## src/rtl/jtag_ahb_pkg.sv

```systemverilog
// Shared encodings for the JTAG-to-AHB access controller.
package jtag_ahb_pkg;

    localparam logic [1:0] HtransIdle   = 2'b00;
    localparam logic [1:0] HtransNonseq = 2'b10;

    localparam logic HrespOkay  = 1'b0;
    localparam logic HrespError = 1'b1;

    typedef logic [2:0] state_t;

    localparam state_t StIdle = 3'd0;
    localparam state_t StAddr = 3'd1;
    localparam state_t StData = 3'd2;
    localparam state_t StErr2 = 3'd3;
    localparam state_t StResp = 3'd4;

endpackage

```

## src/rtl/jtag_ahb_rr_arb.sv

```systemverilog
// Two-way combinational arbiter: alternates on contention when ROUND_ROBIN is set,
// otherwise port 0 has fixed priority.
module jtag_ahb_rr_arb #(
    parameter bit ROUND_ROBIN = 1'b1
) (
    input  logic req0,
    input  logic req1,
    input  logic last_grant,
    output logic any_req,
    output logic grant
);

    always_comb begin
        any_req = req0 | req1;
        if (req0 && req1) begin
            grant = ROUND_ROBIN ? ~last_grant : 1'b0;
        end else begin
            grant = ~req0;
        end
    end

endmodule

```

## src/rtl/jtag_ahb_access_ctrl.sv

```systemverilog
// Arbitrates two requesters onto one AHB-Lite master port, issuing single-beat NONSEQ
// transfers with wait-state, two-cycle error and watchdog-abort handling.
module jtag_ahb_access_ctrl
    import jtag_ahb_pkg::*;
#(
    parameter int unsigned ADDR_WIDTH     = 32,
    parameter int unsigned DATA_WIDTH     = 32,
    parameter int unsigned ROUND_ROBIN    = 1,
    parameter int unsigned TIMEOUT_CYCLES = 255
) (
    input  logic                  TCK,
    input  logic                  RST,
    input  logic                  REQ0,
    input  logic                  WR0,
    input  logic [ADDR_WIDTH-1:0] ADDR0,
    input  logic [DATA_WIDTH-1:0] WDATA0,
    output logic                  ACK0,
    output logic                  ERR0,
    output logic [DATA_WIDTH-1:0] RDATA0,
    input  logic                  REQ1,
    input  logic                  WR1,
    input  logic [ADDR_WIDTH-1:0] ADDR1,
    input  logic [DATA_WIDTH-1:0] WDATA1,
    output logic                  ACK1,
    output logic                  ERR1,
    output logic [DATA_WIDTH-1:0] RDATA1,
    input  logic                  HREADY,
    input  logic                  HRESP,
    input  logic [DATA_WIDTH-1:0] HRDATA,
    output logic                  HWRITE,
    output logic [1:0]            HTRANS,
    output logic [ADDR_WIDTH-1:0] HADDR,
    output logic [DATA_WIDTH-1:0] HWDATA,
    output logic                  TIMEOUT_FLAG
);

    state_t      state_q, state_d;
    logic        owner_q;
    logic        last_grant_q;
    logic [15:0] wdog_q;
    logic [16:0] wdog_next;

    logic any_req, grant;
    logic grab, accept, finish, fin_err, fin_read, wd_inc, tmo, wd_hit;

    jtag_ahb_rr_arb #(
        .ROUND_ROBIN(ROUND_ROBIN != 0)
    ) u_arb (
        .req0      (REQ0),
        .req1      (REQ1),
        .last_grant(last_grant_q),
        .any_req   (any_req),
        .grant     (grant)
    );

    // The wait cycle that would bring the count to TIMEOUT_CYCLES aborts instead.
    assign wdog_next = {1'b0, wdog_q} + 17'd1;
    assign wd_hit    = (wdog_next == 17'(TIMEOUT_CYCLES));

    always_comb begin
        state_d  = state_q;
        grab     = 1'b0;
        accept   = 1'b0;
        finish   = 1'b0;
        fin_err  = 1'b0;
        fin_read = 1'b0;
        wd_inc   = 1'b0;
        tmo      = 1'b0;
        case (state_q)
            StIdle: begin
                if (any_req) begin
                    grab    = 1'b1;
                    state_d = StAddr;
                end
            end
            StAddr: begin
                if (HREADY) begin
                    accept  = 1'b1;
                    state_d = StData;
                end
            end
            StData: begin
                if (HREADY) begin
                    finish   = 1'b1;
                    fin_err  = (HRESP == HrespError);
                    fin_read = (HRESP == HrespOkay) && !HWRITE;
                end else if (HRESP == HrespError) begin
                    state_d = StErr2;
                end else if (wd_hit) begin
                    finish  = 1'b1;
                    fin_err = 1'b1;
                    tmo     = 1'b1;
                end else begin
                    wd_inc = 1'b1;
                end
            end
            StErr2: begin
                if (HREADY) begin
                    finish  = 1'b1;
                    fin_err = 1'b1;
                end else if (wd_hit) begin
                    finish  = 1'b1;
                    fin_err = 1'b1;
                    tmo     = 1'b1;
                end else begin
                    wd_inc = 1'b1;
                end
            end
            StResp:  state_d = StIdle;
            default: state_d = StIdle;
        endcase
        if (finish) state_d = StResp;
    end

    always_ff @(posedge TCK) begin
        if (RST) begin
            state_q      <= StIdle;
            owner_q      <= 1'b0;
            last_grant_q <= 1'b1;
            wdog_q       <= '0;
            HTRANS       <= HtransIdle;
            HWRITE       <= 1'b0;
            HADDR        <= '0;
            HWDATA       <= '0;
            ACK0         <= 1'b0;
            ERR0         <= 1'b0;
            RDATA0       <= '0;
            ACK1         <= 1'b0;
            ERR1         <= 1'b0;
            RDATA1       <= '0;
            TIMEOUT_FLAG <= 1'b0;
        end else begin
            state_q <= state_d;
            ACK0    <= 1'b0;
            ACK1    <= 1'b0;
            if (grab) begin
                owner_q      <= grant;
                last_grant_q <= grant;
                HADDR        <= grant ? ADDR1 : ADDR0;
                HWRITE       <= grant ? WR1 : WR0;
                HTRANS       <= HtransNonseq;
            end
            if (accept) begin
                HTRANS <= HtransIdle;
                wdog_q <= '0;
                if (HWRITE) HWDATA <= owner_q ? WDATA1 : WDATA0;
            end
            if (wd_inc) wdog_q <= wdog_q + 16'd1;
            if (tmo) TIMEOUT_FLAG <= 1'b1;
            if (finish) begin
                if (owner_q) begin
                    ACK1 <= 1'b1;
                    ERR1 <= fin_err;
                    if (fin_read) RDATA1 <= HRDATA;
                end else begin
                    ACK0 <= 1'b1;
                    ERR0 <= fin_err;
                    if (fin_read) RDATA0 <= HRDATA;
                end
            end
        end
    end

endmodule

```

## config.mk

```make
export PLATFORM = asap7
export DESIGN_NAME = jtag_ahb_access_ctrl
export DESIGN_NICKNAME = d
export VERILOG_FILES = /design/src/rtl/jtag_ahb_pkg.sv /design/src/rtl/jtag_ahb_rr_arb.sv /design/src/rtl/jtag_ahb_access_ctrl.sv
export SDC_FILE = /design/constraint.sdc
export NUM_CORES = 1
export LEC_CHECK = 0
export ABC_AREA = 1
export ABC_CLOCK_PERIOD_IN_PS = 550
export BUFFER_PORTS_ARGS = -buffer_cell BUFx2_ASAP7_75t_R
export CAP_MARGIN = 20
export CORE_MARGIN = 1.5
export CORE_UTILIZATION = 54
export CORNER = TC
export CTS_BUF_LIST = BUFx8_ASAP7_75t_R
export DETAILED_ROUTE_END_ITERATION = 10
export PLACE_DENSITY = 0.84
export SLEW_MARGIN = 20
export SYNTH_ARGS = -nofsm -noshare
export SYNTH_HDL_FRONTEND = slang
export SYNTH_SLANG_ARGS = --single-unit
```

## constraint.sdc

```tcl
# times in ps, capacitances in fF
create_clock -name TCK -period 550 [get_ports TCK]
set_input_delay 27.5 -clock TCK [delete_from_list [all_inputs] [get_ports TCK]]
set_output_delay 27.5 -clock TCK [all_outputs]
set_load 2 [all_outputs]
```

## asap7_excerpts/config.mk

```make
# Some lines of asap7/config.mk
# The design's config.mk overrides what is set with ?=.
export DONT_USE_CELLS          = *x1p*_ASAP7* *xp*_ASAP7*
export DONT_USE_CELLS          += SDF* ICG*
export MIN_ROUTING_LAYER       ?= M2
export MIN_CLK_ROUTING_LAYER   ?= M4
export MAX_ROUTING_LAYER       ?= M7
```

## asap7_excerpts/tech.lef

```lef
# Some lines of asap7/lef/asap7_tech_1x_201209.lef
LAYER M1
  TYPE ROUTING ;
  DIRECTION VERTICAL ;
  PITCH 0.036 ;
  WIDTH 0.018 ;
END M1
LAYER M2
  TYPE ROUTING ;
  DIRECTION HORIZONTAL ;
  WIDTH 0.018 ;
  PITCH 0.045 0.036 ;
END M2
LAYER M3
  TYPE ROUTING ;
  DIRECTION VERTICAL ;
  PITCH 0.036 ;
  WIDTH 0.018 ;
END M3
LAYER M4
  TYPE ROUTING ;
  DIRECTION HORIZONTAL ;
  PITCH 0.048 ;
  WIDTH 0.024 ;
END M4
LAYER M5
  TYPE ROUTING ;
  DIRECTION VERTICAL ;
  PITCH 0.048 ;
  WIDTH 0.024 ;
END M5
LAYER M6
  TYPE ROUTING ;
  DIRECTION HORIZONTAL ;
  PITCH 0.064 ;
  WIDTH 0.032 ;
END M6
LAYER M7
  TYPE ROUTING ;
  DIRECTION VERTICAL ;
  PITCH 0.064 ;
  WIDTH 0.032 ;
  TYPE ROUTING ;
  DIRECTION VERTICAL ;
END M7
# Some lines of asap7/lef/asap7sc7p5t_28_R_1x_220121a.lef
SITE asap7sc7p5t
  CLASS CORE ;
  SIZE 0.054 BY 0.270 ;
END asap7sc7p5t
```

## asap7_excerpts/setRC.tcl

```tcl
# Some lines of asap7/setRC.tcl
# Resistance in kohm and capacitance in fF, per um of wire. Final timing uses extracted values instead.
set_layer_rc -layer M2 -resistance 4.62311E-02 -capacitance 1.84542E-01
set_layer_rc -layer M3 -resistance 3.63251E-02 -capacitance 1.53955E-01
set_layer_rc -layer M4 -resistance 2.03083E-02 -capacitance 1.89434E-01
set_layer_rc -layer M5 -resistance 1.93005E-02 -capacitance 1.71593E-01
set_layer_rc -layer M6 -resistance 1.18619E-02 -capacitance 1.76146E-01
set_layer_rc -layer M7 -resistance 1.25311E-02 -capacitance 1.47030E-01
set_wire_rc -signal -resistance 3.23151E-02 -capacitance 1.73323E-01
set_wire_rc -clock -resistance 5.13971E-02 -capacitance 1.44549E-01
```

## asap7_excerpts/cells.lib

```liberty
/* Parts of the Liberty data used for synthesis and timing (excerpt, values as in the source). It
   holds, for a selection of cell families, the type with the most total area after synthesis (run
   1). It also covers part of the worst setup path after synthesis (run 1). Some of that path's arcs
   have their delay table, in full. All files have the units and conditions of the first. Other
   cells, attributes and tables are omitted. */
/* asap7/lib/NLDM/asap7sc7p5t_AO_RVT_TT_nldm_211120.lib.gz */
library (asap7sc7p5t_AO_RVT_TT_nldm_211120) {
  delay_model : table_lookup;
  capacitive_load_unit (1,ff);
  leakage_power_unit : "1pW";
  time_unit : "1ps";
  voltage_unit : "1V";
  nom_temperature : 25;
  nom_voltage : 0.7;
  operating_conditions (PVT_0P7V_25C) {
    process : 1;
    temperature : 25;
    voltage : 0.7;
  }
  lu_table_template (delay_template_7x7_x1) {
    variable_1 : input_net_transition;
    variable_2 : total_output_net_capacitance;
  }
  cell (AOI21x1_ASAP7_75t_R) {
    area : 0.11664;
    leakage_power () {
      value : 126.959;
    }
    pin (Y) {
      direction : output;
      function : "(!A1 * !B) + (!A2 * !B)";
      max_capacitance : 23.04;
      timing () {
        related_pin : "A1";
        timing_sense : negative_unate;
        timing_type : combinational;
        cell_fall (delay_template_7x7_x1) {
          index_1 ("5, 10, 20, 40, 80, 160, 320");
          index_2 ("0.36, 0.72, 1.44, 2.88, 5.76, 11.52, 23.04");
          values ( \
            "6.9247, 8.00895, 10.1289, 14.2799, 22.5099, 38.838, 71.5147", \
            "8.50124, 9.59464, 11.6793, 15.8575, 24.0835, 40.409, 73.1227", \
            "10.8871, 12.3065, 14.8763, 19.2206, 27.3657, 43.7184, 76.4218", \
            "13.9507, 15.9235, 19.3821, 25.0564, 34.2292, 50.5157, 82.9706", \
            "17.9599, 20.5863, 25.2465, 32.6864, 45.0458, 64.0724, 96.4819", \
            "23.1879, 26.6457, 32.806, 42.8356, 59.5936, 84.6131, 123.871", \
            "29.6373, 34.2868, 42.3219, 55.9951, 78.002, 112.476, 164.129" \
          );
        }
      }
    }
    pin (A1) {
      direction : input;
      capacitance : 1.11252;
    }
    pin (A2) {
      direction : input;
      capacitance : 0.963289;
    }
    pin (B) {
      direction : input;
      capacitance : 1.13437;
    }
  }
}
/* asap7/lib/NLDM/asap7sc7p5t_OA_RVT_TT_nldm_211120.lib.gz */
library (asap7sc7p5t_OA_RVT_TT_nldm_211120) {
  cell (OAI21x1_ASAP7_75t_R) {
    area : 0.11664;
    leakage_power () {
      value : 140.085;
    }
    pin (Y) {
      direction : output;
      function : "(!A1 * !A2) + (!B)";
      max_capacitance : 46.08;
    }
    pin (A1) {
      direction : input;
      capacitance : 1.1124;
    }
    pin (A2) {
      direction : input;
      capacitance : 0.952497;
    }
    pin (B) {
      direction : input;
      capacitance : 1.25069;
    }
  }
}
/* asap7/lib/NLDM/asap7sc7p5t_SEQ_RVT_TT_nldm_220123.lib */
library (asap7sc7p5t_SEQ_RVT_TT_nldm_220123) {
  lu_table_template (delay_template_7x7) {
    variable_1 : input_net_transition;
    variable_2 : total_output_net_capacitance;
  }
  cell (DFFHQNx1_ASAP7_75t_R) {
    area : 0.2916;
    leakage_power () {
      value : 229.737;
    }
    pin (QN) {
      direction : output;
      function : "IQN";
      max_capacitance : 46.08;
      timing () {
        related_pin : "CLK";
        timing_sense : non_unate;
        timing_type : rising_edge;
        cell_rise (delay_template_7x7) {
          index_1 ("5, 10, 20, 40, 80, 160, 320");
          index_2 ("0.72, 1.44, 2.88, 5.76, 11.52, 23.04, 46.08");
          values ( \
            "46.8856, 51.7585, 59.6949, 73.0025, 96.6372, 142.289, 233.065", \
            "48.6113, 53.4897, 61.4278, 74.7336, 98.3684, 144.016, 234.801", \
            "51.8696, 56.7494, 64.6866, 77.9935, 101.628, 147.28, 238.056", \
            "57.2704, 62.1524, 70.0953, 83.3979, 107.046, 152.682, 243.462", \
            "64.7174, 69.5804, 77.5282, 90.8352, 114.478, 160.117, 250.894", \
            "74.8327, 79.7006, 87.6505, 100.964, 124.6, 170.263, 261.046", \
            "88.0252, 92.9301, 100.866, 114.184, 137.832, 183.475, 274.383" \
          );
        }
      }
    }
    pin (CLK) {
      direction : input;
      capacitance : 0.474736;
    }
    pin (D) {
      direction : input;
      capacitance : 0.558822;
    }
    ff (IQN,IQNN) {
      clocked_on : "CLK";
      next_state : "!D";
    }
  }
}
/* asap7/lib/NLDM/asap7sc7p5t_SIMPLE_RVT_TT_nldm_211120.lib.gz */
library (asap7sc7p5t_SIMPLE_RVT_TT_nldm_211120) {
  cell (NAND3x1_ASAP7_75t_R) {
    area : 0.16038;
    leakage_power () {
      value : 116.986;
    }
    pin (Y) {
      direction : output;
      function : "(!A) + (!B) + (!C)";
      max_capacitance : 46.08;
    }
    pin (A) {
      direction : input;
      capacitance : 1.29358;
    }
    pin (B) {
      direction : input;
      capacitance : 1.26033;
    }
    pin (C) {
      direction : input;
      capacitance : 1.208;
    }
  }
}
```

# --- Yosys cells after proc, flatten, opt, wreduce, memory -nomap -nowiden ---
# Cells that the tools add are included.
op_classes:
  n_addsub: 2
  eq_ne: 13
  muxes: 35
  bitwise: 7
  n_reduce_logical: 15
op_table:
  columns: ["operator", "n"]
  rows:
  - ["$mux 32", 2]
  - ["$mux 16", 2]
  - ["$mux 1", 21]
  - ["$add 16x1->17 const B", 1]
  - ["$eq 17x8->1 const B", 1]
  - ["$add 16x1->16 const B", 1]
  - ["$mux 3", 5]
  - ["$ne 3x3->1 const B", 4]
  - ["$pmux 3 s4", 1]
  - ["$ne 2x2->1 const B", 5]
  - ["$reduce_and 5->1", 2]
  - ["$pmux 1 s2", 4]
  - ["$eq 3x2->1 const B", 2]
  - ["$not 1->1", 6]
  - ["$reduce_and 2->1", 3]
  - ["$reduce_and 3->1", 2]
  - ["$reduce_or 2->1", 3]
  - ["$eq 3x1->1 const B", 1]
  - ["$logic_not 3->1", 1]
  - ["$logic_and 1x1->1", 2]
  - ["$reduce_bool 2->1", 1]
  - ["$logic_not 1->1", 1]
  - ["$or 1x1->1", 1]
word_totals:
  reg_bits: 156
  input_bits: 168
  output_inout_bits: 136
  wordCells: 88

# --- Logic depth before layout (Yosys ltp) ---
# Gate-level depths: netlist (run 1).
depth:
  word_depth: 8
  mapped_depth: 15
  mapped_depth_nobuf: 15

# --- By module ---
# From an unflattened synthesis (run 1), not the netlist that was laid out.
hier_totals:
  cells_unflattened: 987
  area_unflattened_um2: 120.139
modules_own_cells:
  columns: ["module", "n_inst", "cells_per_inst", "area_each_um2"]
  rows:
  - ["jtag_ahb_access_ctrl", 1, 984, 119.877]
  - ["jtag_ahb_rr_arb", 1, 3, 0.262]

# --- Worst setup path after synthesis (run 1) ---
# OpenSTA, ideal clock, no wires.
synth_path:
  path_kind: "reg-to-reg"
  start: "register wdog_q[0]"
  end: "register wdog_q[11]"
  setup_time_ps: 21.5
  arrival_ps: 379.4
  t_required_ps: 528.5
  path_slack_ps: 149.1
  stages_incl_launch_ff: 15
  n_path_buf: 0
  period_less_slack_ps: 400.9
  cell_sequence: "DFFHQNx1 NOR2x2 NAND2x2 NOR2x2 INVx1 NAND2x1 INVx1 AND3x1 AND2x2 AOI21x1 NAND2x2 NAND2x2 INVx5 NAND2x1 AOI21x1"
synth_via:
  elab_chain_len: 7
  elab_cells_between_ends: 10
synth_rtl:
  columns: ["item", "line_no", "text"]
  rows:
  - ["start: declaration", "jtag_ahb_access_ctrl.sv:40", "logic [15:0] wdog_q;"]
  - ["start signal: assignment", "jtag_ahb_access_ctrl.sv:148", "if (wd_inc) wdog_q <= wdog_q + 16'd1;"]
  - ["$add 16x1->17", "jtag_ahb_access_ctrl.sv:57", "assign wdog_next = {1'b0, wdog_q} + 17'd1;"]
  - ["$eq 17x8->1", "jtag_ahb_access_ctrl.sv:58", "assign wd_hit = (wdog_next == 17'(TIMEOUT_CYCLES));"]
  - ["$mux 1", "jtag_ahb_access_ctrl.sv:89, jtag_ahb_access_ctrl.sv:101", null]
  - ["$mux 1", "jtag_ahb_access_ctrl.sv:87", "end else if (HRESP == HrespError) begin"]
  - ["$mux 1", "jtag_ahb_access_ctrl.sv:83", "if (HREADY) begin"]
  - ["$pmux 1 s2", "jtag_ahb_access_ctrl.sv:69", "case (state_q)"]
  - ["$mux 16 / $reduce_bool 2->1 (equally long branches)", null, null]
# Parallel ways exist; a longest one is shown, timed or not.
# A chain may end at the register's enable or synchronous reset.

# --- Worst setup path after layout (run 1) ---
layout_path:
  start: "register wdog_q[0]"
  end: "register RDATA0[5]"
layout_via:
  elab_chain_len: 7
  elab_cells_between_ends: 8
layout_rtl:
  columns: ["item", "line_no", "text"]
  rows:
  - ["$add 16x1->17 *", "jtag_ahb_access_ctrl.sv:57", null]
  - ["$eq 17x8->1 *", "jtag_ahb_access_ctrl.sv:58", null]
  - ["$mux 1 *", "jtag_ahb_access_ctrl.sv:89, jtag_ahb_access_ctrl.sv:101", null]
  - ["$mux 1", "jtag_ahb_access_ctrl.sv:87", null]
  - ["$mux 1", "jtag_ahb_access_ctrl.sv:83", null]
  - ["$pmux 1 s2 *", "jtag_ahb_access_ctrl.sv:69", null]
  - ["$reduce_and 3->1 (no source line) *", null, null]
  - ["end signal: assignment", "jtag_ahb_access_ctrl.sv:127", "RDATA0 <= '0;"]
  - ["end signal: assignment", "jtag_ahb_access_ctrl.sv:158", "if (fin_read) RDATA0 <= HRDATA;"]
  - ["end: declaration", "jtag_ahb_access_ctrl.sv:19", "output logic [DATA_WIDTH-1:0] RDATA0,"]
# Mark *: on every way between the ends. The rest lies on a longest branch, timed or not.

# --- Use of the excerpt's cells after synthesis (run 1) ---
synth_cells_by_type:
  columns: ["cell_type", "n", "area_um2"]
  rows:
  - ["DFFHQNx1", 156, 45.490]
  - ["NAND3x1", 71, 11.387]
  - ["AOI21x1", 85, 9.914]
  - ["OAI21x1", 68, 7.932]
  - ["other types (27)", 612, 49.601]
  - ["all cells", 992, 124.324]

# --- Cell delays on the worst setup path before layout (run 1) ---
# OpenSTA, ideal clock, no wires.
synth_launch:
  path_kind: "reg-to-reg"
  launch_clock_arrival_ps: 0.0
synth_path_arcs:
  columns: ["cell_type", "pins", "edge_in_out", "input_transition_ps", "fanout", "output_load_fF", "arc_delay_ps", "t_out_ps"]
  rows:
  - ["DFFHQNx1", "CLK -> QN", "rise -> rise", 0.0, 5, 4.60, 65.9, 65.9]
  - ["NOR2x2", "A -> Y", "rise -> fall", 51.2, 4, 6.47, 32.1, 97.9]
  - ["NAND2x2", "A -> Y", "fall -> rise", 35.5, 4, 4.03, 26.4, 124.4]
  - ["NOR2x2", "A -> Y", "rise -> fall", 29.8, 7, 6.13, 25.2, 149.5]
  - ["INVx1", "A -> Y", "fall -> rise", 29.6, 1, 0.99, 15.2, 164.7]
  - ["NAND2x1", "A -> Y", "rise -> fall", 17.0, 2, 1.63, 13.1, 177.8]
  - ["INVx1", "A -> Y", "fall -> rise", 16.2, 2, 1.54, 14.3, 192.1]
  - ["AND3x1", "B -> Y", "rise -> rise", 17.8, 1, 0.53, 24.9, 217.0]
  - ["AND2x2", "B -> Y", "rise -> rise", 11.2, 2, 1.65, 21.9, 238.9]
  - ["AOI21x1", "A1 -> Y", "rise -> fall", 12.7, 5, 8.97, 34.1, 273.0]
  - ["NAND2x2", "B -> Y", "fall -> rise", 59.9, 6, 5.53, 34.8, 307.8]
  - ["NAND2x2", "B -> Y", "rise -> fall", 39.9, 9, 7.51, 26.2, 334.0]
  - ["INVx5", "A -> Y", "fall -> rise", 33.5, 8, 10.01, 21.5, 355.5]
  - ["NAND2x1", "B -> Y", "rise -> fall", 25.5, 1, 0.96, 12.0, 367.5]
  - ["AOI21x1", "A2 -> Y", "fall -> rise", 13.8, 1, 0.56, 11.9, 379.4]
synth_capture:
  arrival_ps: 379.4
  t_required_ps: 528.5
  path_slack_ps: 149.1

==> impl_metrics.toml, run 1 <==
[power_and_ir_drop]
cellPowerDensity_nw_per_um2 = 7170
combPwrFrac = 0.377
clkPwrFrac = 0.239
p_seq_frac = 0.385
power_switching_w = 0.000389
switching_share = 0.356
leakage_nw = 138
internal_power_w = 0.000704
ir_drop_mv = 2.76

[layout]
num_antenna_cells = 0
areaGrowthSynthToFinish_pct = 22.6
fin_util = 0.679
nets = 1453
drive_gt1_frac = 0.404

[floorplan]
rows = 55
fp.coreArea_um2 = 225
pin_count = 304
die_h_um = 18.2
die_x_um = 18.2
initial_core_util = 0.554
die_area_um2 = 330

[timing]
setup-tns-final_ps = 0
rsz0062_at_grt = "no"
drv_slew = 0
hold_violations = 0
fin_crit_ps = 472
relSlewSlack = 0.280
clock_skew_ps = 5.64
fmax_mhz = 2120
finalSetupViolations = 0
fin_crit_sh = 0.857
worst_pin_slew_ps = 231

[setup_path]
cp.depth = 14
cpMostUsedCell = "NOR2x1"
cp-end-kind = "register"
r2r_end = "RDATA0[5]$_SDFFE_PP0P_"
path_max_fanout = 32
regToRegStartpoint = "wdog_q[0]$_SDFFE_PP0P_"
critPathSlowestCell = "DFFHQNx1"
crit_family = "simple AND/OR/NAND/NOR gates"
startpoint_type = "register"
required_ps = 605
critPathKind = "register to register"
worstPathCellList = "NOR2x2 -> NAND2x2 -> NOR2x2 -> INVx2 -> NOR2x1 -> NOR2x1 -> INVx2 -> NAND2x1 -> NOR2x1 -> AOI21x1 -> NOR3x2 -> BUFx3 -> NAND3x1 -> AOI21x1"
worst_r2r_path_depth = 14
cpPeakStageDelay_ps = 73
worst-r2r-setup-slack_ps = 78
crit_arrival_ps = 527
critPathBufInv = 3

[run]
maxCapViolCount = 0

[logic_synthesis]
synth_cell_types = 31
post_synth_inst_count = 992
ys.flop_type = "DFFHQNx1"
async_flop_share = 0
yosys-top-cells-count = "INVx1 (165), DFFHQNx1 (156), AO21x1 (106)"
yosysSeqAreaShare = 0.366
ys_ff_latch = 156
yosysTopAreaCellShare = 0.366
syn_avg_cell_area_um2 = 0.125
synth_area_leaders = "DFFHQNx1 (37%), NAND3x1 (9.2%), AOI21x1 (8.0%)"
synth_area_leader_cell = "DFFHQNx1"
synth_nets = 1160
yosys.cell_count.top_type = "INVx1"
syn_area_um2 = 124
yosysWarnings = 1

[routing]
route.detailed.wl_per_inst_um = 2.17
wl_mm = 3.05
post-route-drc-count = 0
via_count = 9849
drt-vias-per-instance = 7.00
m2_length_mm = 1.01
drtPass1Iterations = 4
wl_m3_mm = 1.38
drt_iter0_drc = 265
antenna_left = 0
routed-wl-m4_um = 392

[clocking]
clockBufferDepth = 2
clock_latency_ps = 64
tritoncts = "built"
cts_buffers = 17
numClockSinks = 156
cts_max_level = 4
cts_root_buf = "BUFx8"
cts.clk_slew.worst_paths_ps = 19

[hold_path]
hold_path.class = "input pin to register"
worstHoldPathCells = 4
whs_endpoint = "RDATA1[10]$_SDFFE_PP0P_"
worstHoldStart = "HRDATA[10]"

[placed_design]
port_buffers = 302
place_hpwl_mm = 2.28
gp_congestion = 0.585

[global_routing]
grt_max_degree = 86
grt_pass1_wl_mm = 4.64
grt_pass1_vias = 9328
grtUsageTotal = 0.109
grt_overflow = 0

[run_status]
run_status = "finished, final reports clean"
-- area by class of cell --
type,instances,area [um2]
Timing Repair Buffer,347,26.1
Multi-Input combinational cell,593,65.2
Clock buffer,17,2.97
Tap cell,110,3.21
Inverter,169,7.54
Tie cell,1,0.0437
Fill cell,1143,72.2
Sequential cell,156,45.5
Clock inverter,15,1.84
-- state kept, by name, indices dropped and copies added, names as in the netlist --
| register | count |
|---|---|
| HWDATA | 32 |
| HADDR | 32 |
| RDATA1 | 32 |
| ERR0 | 1 |
| HWRITE | 1 |
| wdog_q | 16 |
| ACK0 | 1 |
| RDATA0 | 32 |
| owner_q | 1 |
| ERR1 | 1 |
| TIMEOUT_FLAG | 1 |
| ACK1 | 1 |
| HTRANS | 1 |
| state_q | 3 |
| last_grant_q | 1 |
-- cell families (layout without fill, tap and decap cells) --
logic type | after synthesis | count (layout) | share of synthesized area
compound gates | 330 | 330 | 0.285
flops | 156 | 156 | 0.366
simple gates | 259 | 259 | 0.234
other cells | 1 | 1 | 0.000352
buf+inv | 242 | 548 | 0.109
xor+xnor | 4 | 4 | 0.00516
-- worst reg2reg max path, delay by kind of cell (launching register included) --
kind / cells / stage delay, ps
buf+inv: 3 / 86
simple gates: 9 / 241
compound gates: 2 / 62
flops: 1 / 73
-- cell usage in the layout (no fill, tap or decap), types with 3 or more instances in the layout --
cell / count
OR2x2: 7
NOR2x2: 6
BUFx3: 9
INVx1: 164
INVx5: 4
INVx3: 3
XOR2x2: 4
BUFx2: 333
OA21x2: 3
AND2x2: 45
AND3x1: 9
INVx2: 7
BUFx8: 17
NOR2x1: 32
NAND2x1: 34
BUFx6f: 4
AOI21x1: 85
DFFHQNx1: 156
AND4x1: 3
OAI21x1: 68
INVx6: 3
AO21x1: 106
NAND3x1: 71
NAND2x2: 6
OA211x2: 66
OR3x1: 41
-- worst max path at each step --
stage                           start                 endpoint
2_1_floorplan  wdog_q[0]$_SDFFE_PP0P_  wdog_q[11]$_SDFFE_PP0P_
3_3_place_gp   wdog_q[0]$_SDFFE_PP0P_  RDATA1[11]$_SDFFE_PP0P_
3_5_place_dp   wdog_q[0]$_SDFFE_PP0P_  RDATA1[15]$_SDFFE_PP0P_
4_1_cts        wdog_q[0]$_SDFFE_PP0P_  RDATA0[17]$_SDFFE_PP0P_
5_1_grt        wdog_q[0]$_SDFFE_PP0P_   RDATA0[4]$_SDFFE_PP0P_
6_report       wdog_q[0]$_SDFFE_PP0P_   RDATA0[5]$_SDFFE_PP0P_
-- what timing repair did --
action / 4_1_cts / 5_1_grt
resized for setup: 0 / 0
setup buffers: 0 / 0
hold buffers: 32 / 0
hold endpoints to repair: 64 / 0
-- power by group through the flow --
stage	registers, W	clock network, W	logic [W]
global route	0.000422	0.000273	0.000431
global placement	0.000433	0	0.000405
CTS	0.000421	0.000262	0.000412
floorplan	0.000431	0	0.000333
detailed placement	0.000434	0	0.000407
finish	0.000421	0.000261	0.000412
-- stage by stage --
stage | area (um2) | setup slack [ps] | std cells | power, W | hold WS, ps
after global placement | 145 | 104 | 1343 | 0.000838 | 61.8
after floorplan | 124 | 149 | 992 | 0.000764 | 39.1
after detailed placement | 145 | 95.9 | 1343 | 0.000840 | 62.5
after CTS | 152 | 85.2 | 1407 | 0.00109 | 8.53
after global routing | 152 | 58.9 | 1408 | 0.00113 | 7.89
final | 152 | 78.4 | 1408 | 0.00109 | 10.6
-- routing by layer --
metal / global-route usage / vias to the layer above / share of wire
M3: 0.207 / 723 / 0.45
M1: - / 3857 / -
M4: 0.0539 / 236 / 0.13
M6: 0 / 0 / 0
M7: 0 / - / 0
M2: 0.223 / 5033 / 0.33
M5: 0.0537 / 0 / 0.090
(Power assumes the default switching activity.)
==> run 2: changes to the inputs <==
Settings changed: CELL_PAD_IN_SITES_DETAIL_PLACEMENT set to 0, CELL_PAD_IN_SITES_GLOBAL_PLACEMENT set to 1, CORE_UTILIZATION 54 to 41, HOLD_SLACK_MARGIN set to 15.0, MAX_ROUTING_LAYER set to M5.
==> run 2 against run 1 <==
Fmax decreased by 1.8%. Combinational power grew 2%. Largest power group is now combinational logic. Highest routed layer unchanged. Via count rose by 0.15%. Largest cell class unchanged. Sequential share of layout area is 1.3 points lower.
==> impl_metrics.toml, run 2 (synthesized netlist as in run 1, its figures left out) <==
[clocking]
ctsResizeCount = 0
cts_root_buf = "BUFx8"
post-cts-setup-buffer-count = 0
cts_buffers = 17
numClockSinks = 156
tritoncts = "built"
clockBufferDepth = 2
clock_latency_ps = 69
cts.clk_slew.worst_paths_ps = 21
cts_max_level = 4

[layout]
final_cell_mix = "BUFx2 (405), INVx1 (163), DFFHQNx1 (156)"
stdcell_count = 1501
fillers = 1579
seqCellArea_um2 = 45.5
drive_gt1_frac = 0.437
multi_input_area_um2 = 65.2
areaGrowthSynthToFinish_pct = 28.0
num_antenna_cells = 0
nets = 1528
final_common_cell = "BUFx2"

[routing]
wl_mm = 3.15
drt-vias-per-instance = 6.57
post-route-drc-count = 0
antenna_left = 0
drt_iter0_drc = 198
route.detailed.wl_per_inst_um = 2.10
drtPass1Iterations = 3
via_count = 9864

[placed_design]
place_ws_ps = 96.7
place_hpwl_mm = 2.31
port_buffers = 302
place_inst = 1365
gp_congestion = 0.616

[floorplan]
die_area_um2 = 417
pin_count = 304
die_x_um = 20.4
die_h_um = 20.4
rows = 64
initial_core_util = 0.414
fp.coreArea_um2 = 300

[setup_path]
crit_end = "RDATA0[26]$_SDFFE_PP0P_"
worst_r2r_path_depth = 14
regToRegStartpoint = "wdog_q[0]$_SDFFE_PP0P_"
required_ps = 611
startpoint = "wdog_q[0]$_SDFFE_PP0P_"
crit_arrival_ps = 541
cp-end-kind = "register"
path_max_fanout = 32
startpoint_type = "register"
critPathKind = "register to register"
worst-r2r-setup-slack_ps = 70
r2r_end = "RDATA0[26]$_SDFFE_PP0P_"

[hold_path]
hold_path.class = "input pin to register"

[global_routing]
grtUsageTotal = 0.117
grt_overflow = 0
grt_pass1_wl_mm = 4.85
grt_pass1_vias = 9507
grt_max_degree = 67

[timing]
setup-tns-final_ps = 0
finalSetupViolations = 0
fin_crit_ps = 480
drv_slew = 0
relSlewSlack = 0.188
hold_slack_ps = 14.8
rsz0062_at_grt = "no"
fin_crit_sh = 0.873
fmax_mhz = 2080
worst_slack_ps = 69.9
worst_pin_slew_ps = 260
hold_violations = 0
clock_skew_ps = 9.76

[run]
maxCapViolCount = 0

[power_and_ir_drop]
leakage_nw = 144
ir_drop_mv = 2.59
cellPowerDensity_nw_per_um2 = 7060

[run_status]
run_status = "finished, final reports clean"
## run 2: cell types whose count changed in the layout (fill, tap and decap cells not counted), sizes merged
cell     before  now
CKINVDC       2    5
INV         182  178
BUF         364  440
## run 2: critical path, stage by stage, from the launching register on
cell and delay, ps:
DFFHQNx1 75, NOR2x2 34, NAND2x2 28, NOR2x1 21, AND2x2 28, NOR2x1 19
NOR2x1 19, NAND2x1 14, NOR2x1 15, AOI21x1 47, NOR3x2 21, BUFx3 69
NAND3x1 36, AOI21x1 14, BUFx2 23
## run 2: where the power goes
group          internal (W)  switching, W  leakage [nW]
clock              0.000130      0.000154          6.59
sequential         0.000404     0.0000138          34.4
combinational      0.000184      0.000235           103
total              0.000719      0.000403           144
## run 2: how the worst min path moves through the flow
stage                     from                       to  slack, ps  cells past startpoint
global placement    HRDATA[10]  RDATA0[10]$_SDFFE_PP0P_         62                      3
CTS                        WR0      HWRITE$_SDFFE_PP0P_         15                      3
global route               RST  RDATA1[26]$_SDFFE_PP0P_         16                      3
finish                     RST  RDATA1[25]$_SDFFE_PP0P_         15                      3
floorplan            HRDATA[0]   RDATA0[0]$_SDFFE_PP0P_         39                      2
detailed placement  HRDATA[10]  RDATA0[10]$_SDFFE_PP0P_         62                      3
## run 2: routing by layer
layer,part of all wire,up-vias,track usage,routed length [um]
M6,0,0,-,0
M1,-,4007,-,-
M7,0,-,-,0
M4,0.081,204,0.0336,254
M3,0.46,541,0.179,1460
M2,0.38,5112,0.192,1190
M5,0.078,0,0.0364,246
## run 2: metrics by stage
stage / total power, W / util / cell area [um2]
floorplan: 0.000764 / - / 124
global placement: 0.000842 / 0.485 / 146
detailed placement: 0.000843 / 0.485 / 146
CTS: 0.00113 / 0.529 / 159
global route: 0.00116 / 0.529 / 159
finish: 0.00112 / 0.529 / 159
## run 2: area by class of cell
class | instances | share of cell area
inverters | 169 | 0.0474
flip-flops and latches | 156 | 0.286
clock inverters | 14 | 0.0170
tie cells | 1 | 0.000275
repair buffers | 422 | 0.196
clock buffers | 18 | 0.0198
well taps | 128 | 0.0235
multi-input cells | 593 | 0.410
## run 2: repair_timing
item / CTS / global route
endpoints found under the hold margin: 104 / 1
hold buffers: 103 / 1
endpoints found under the setup margin: 0 / 0
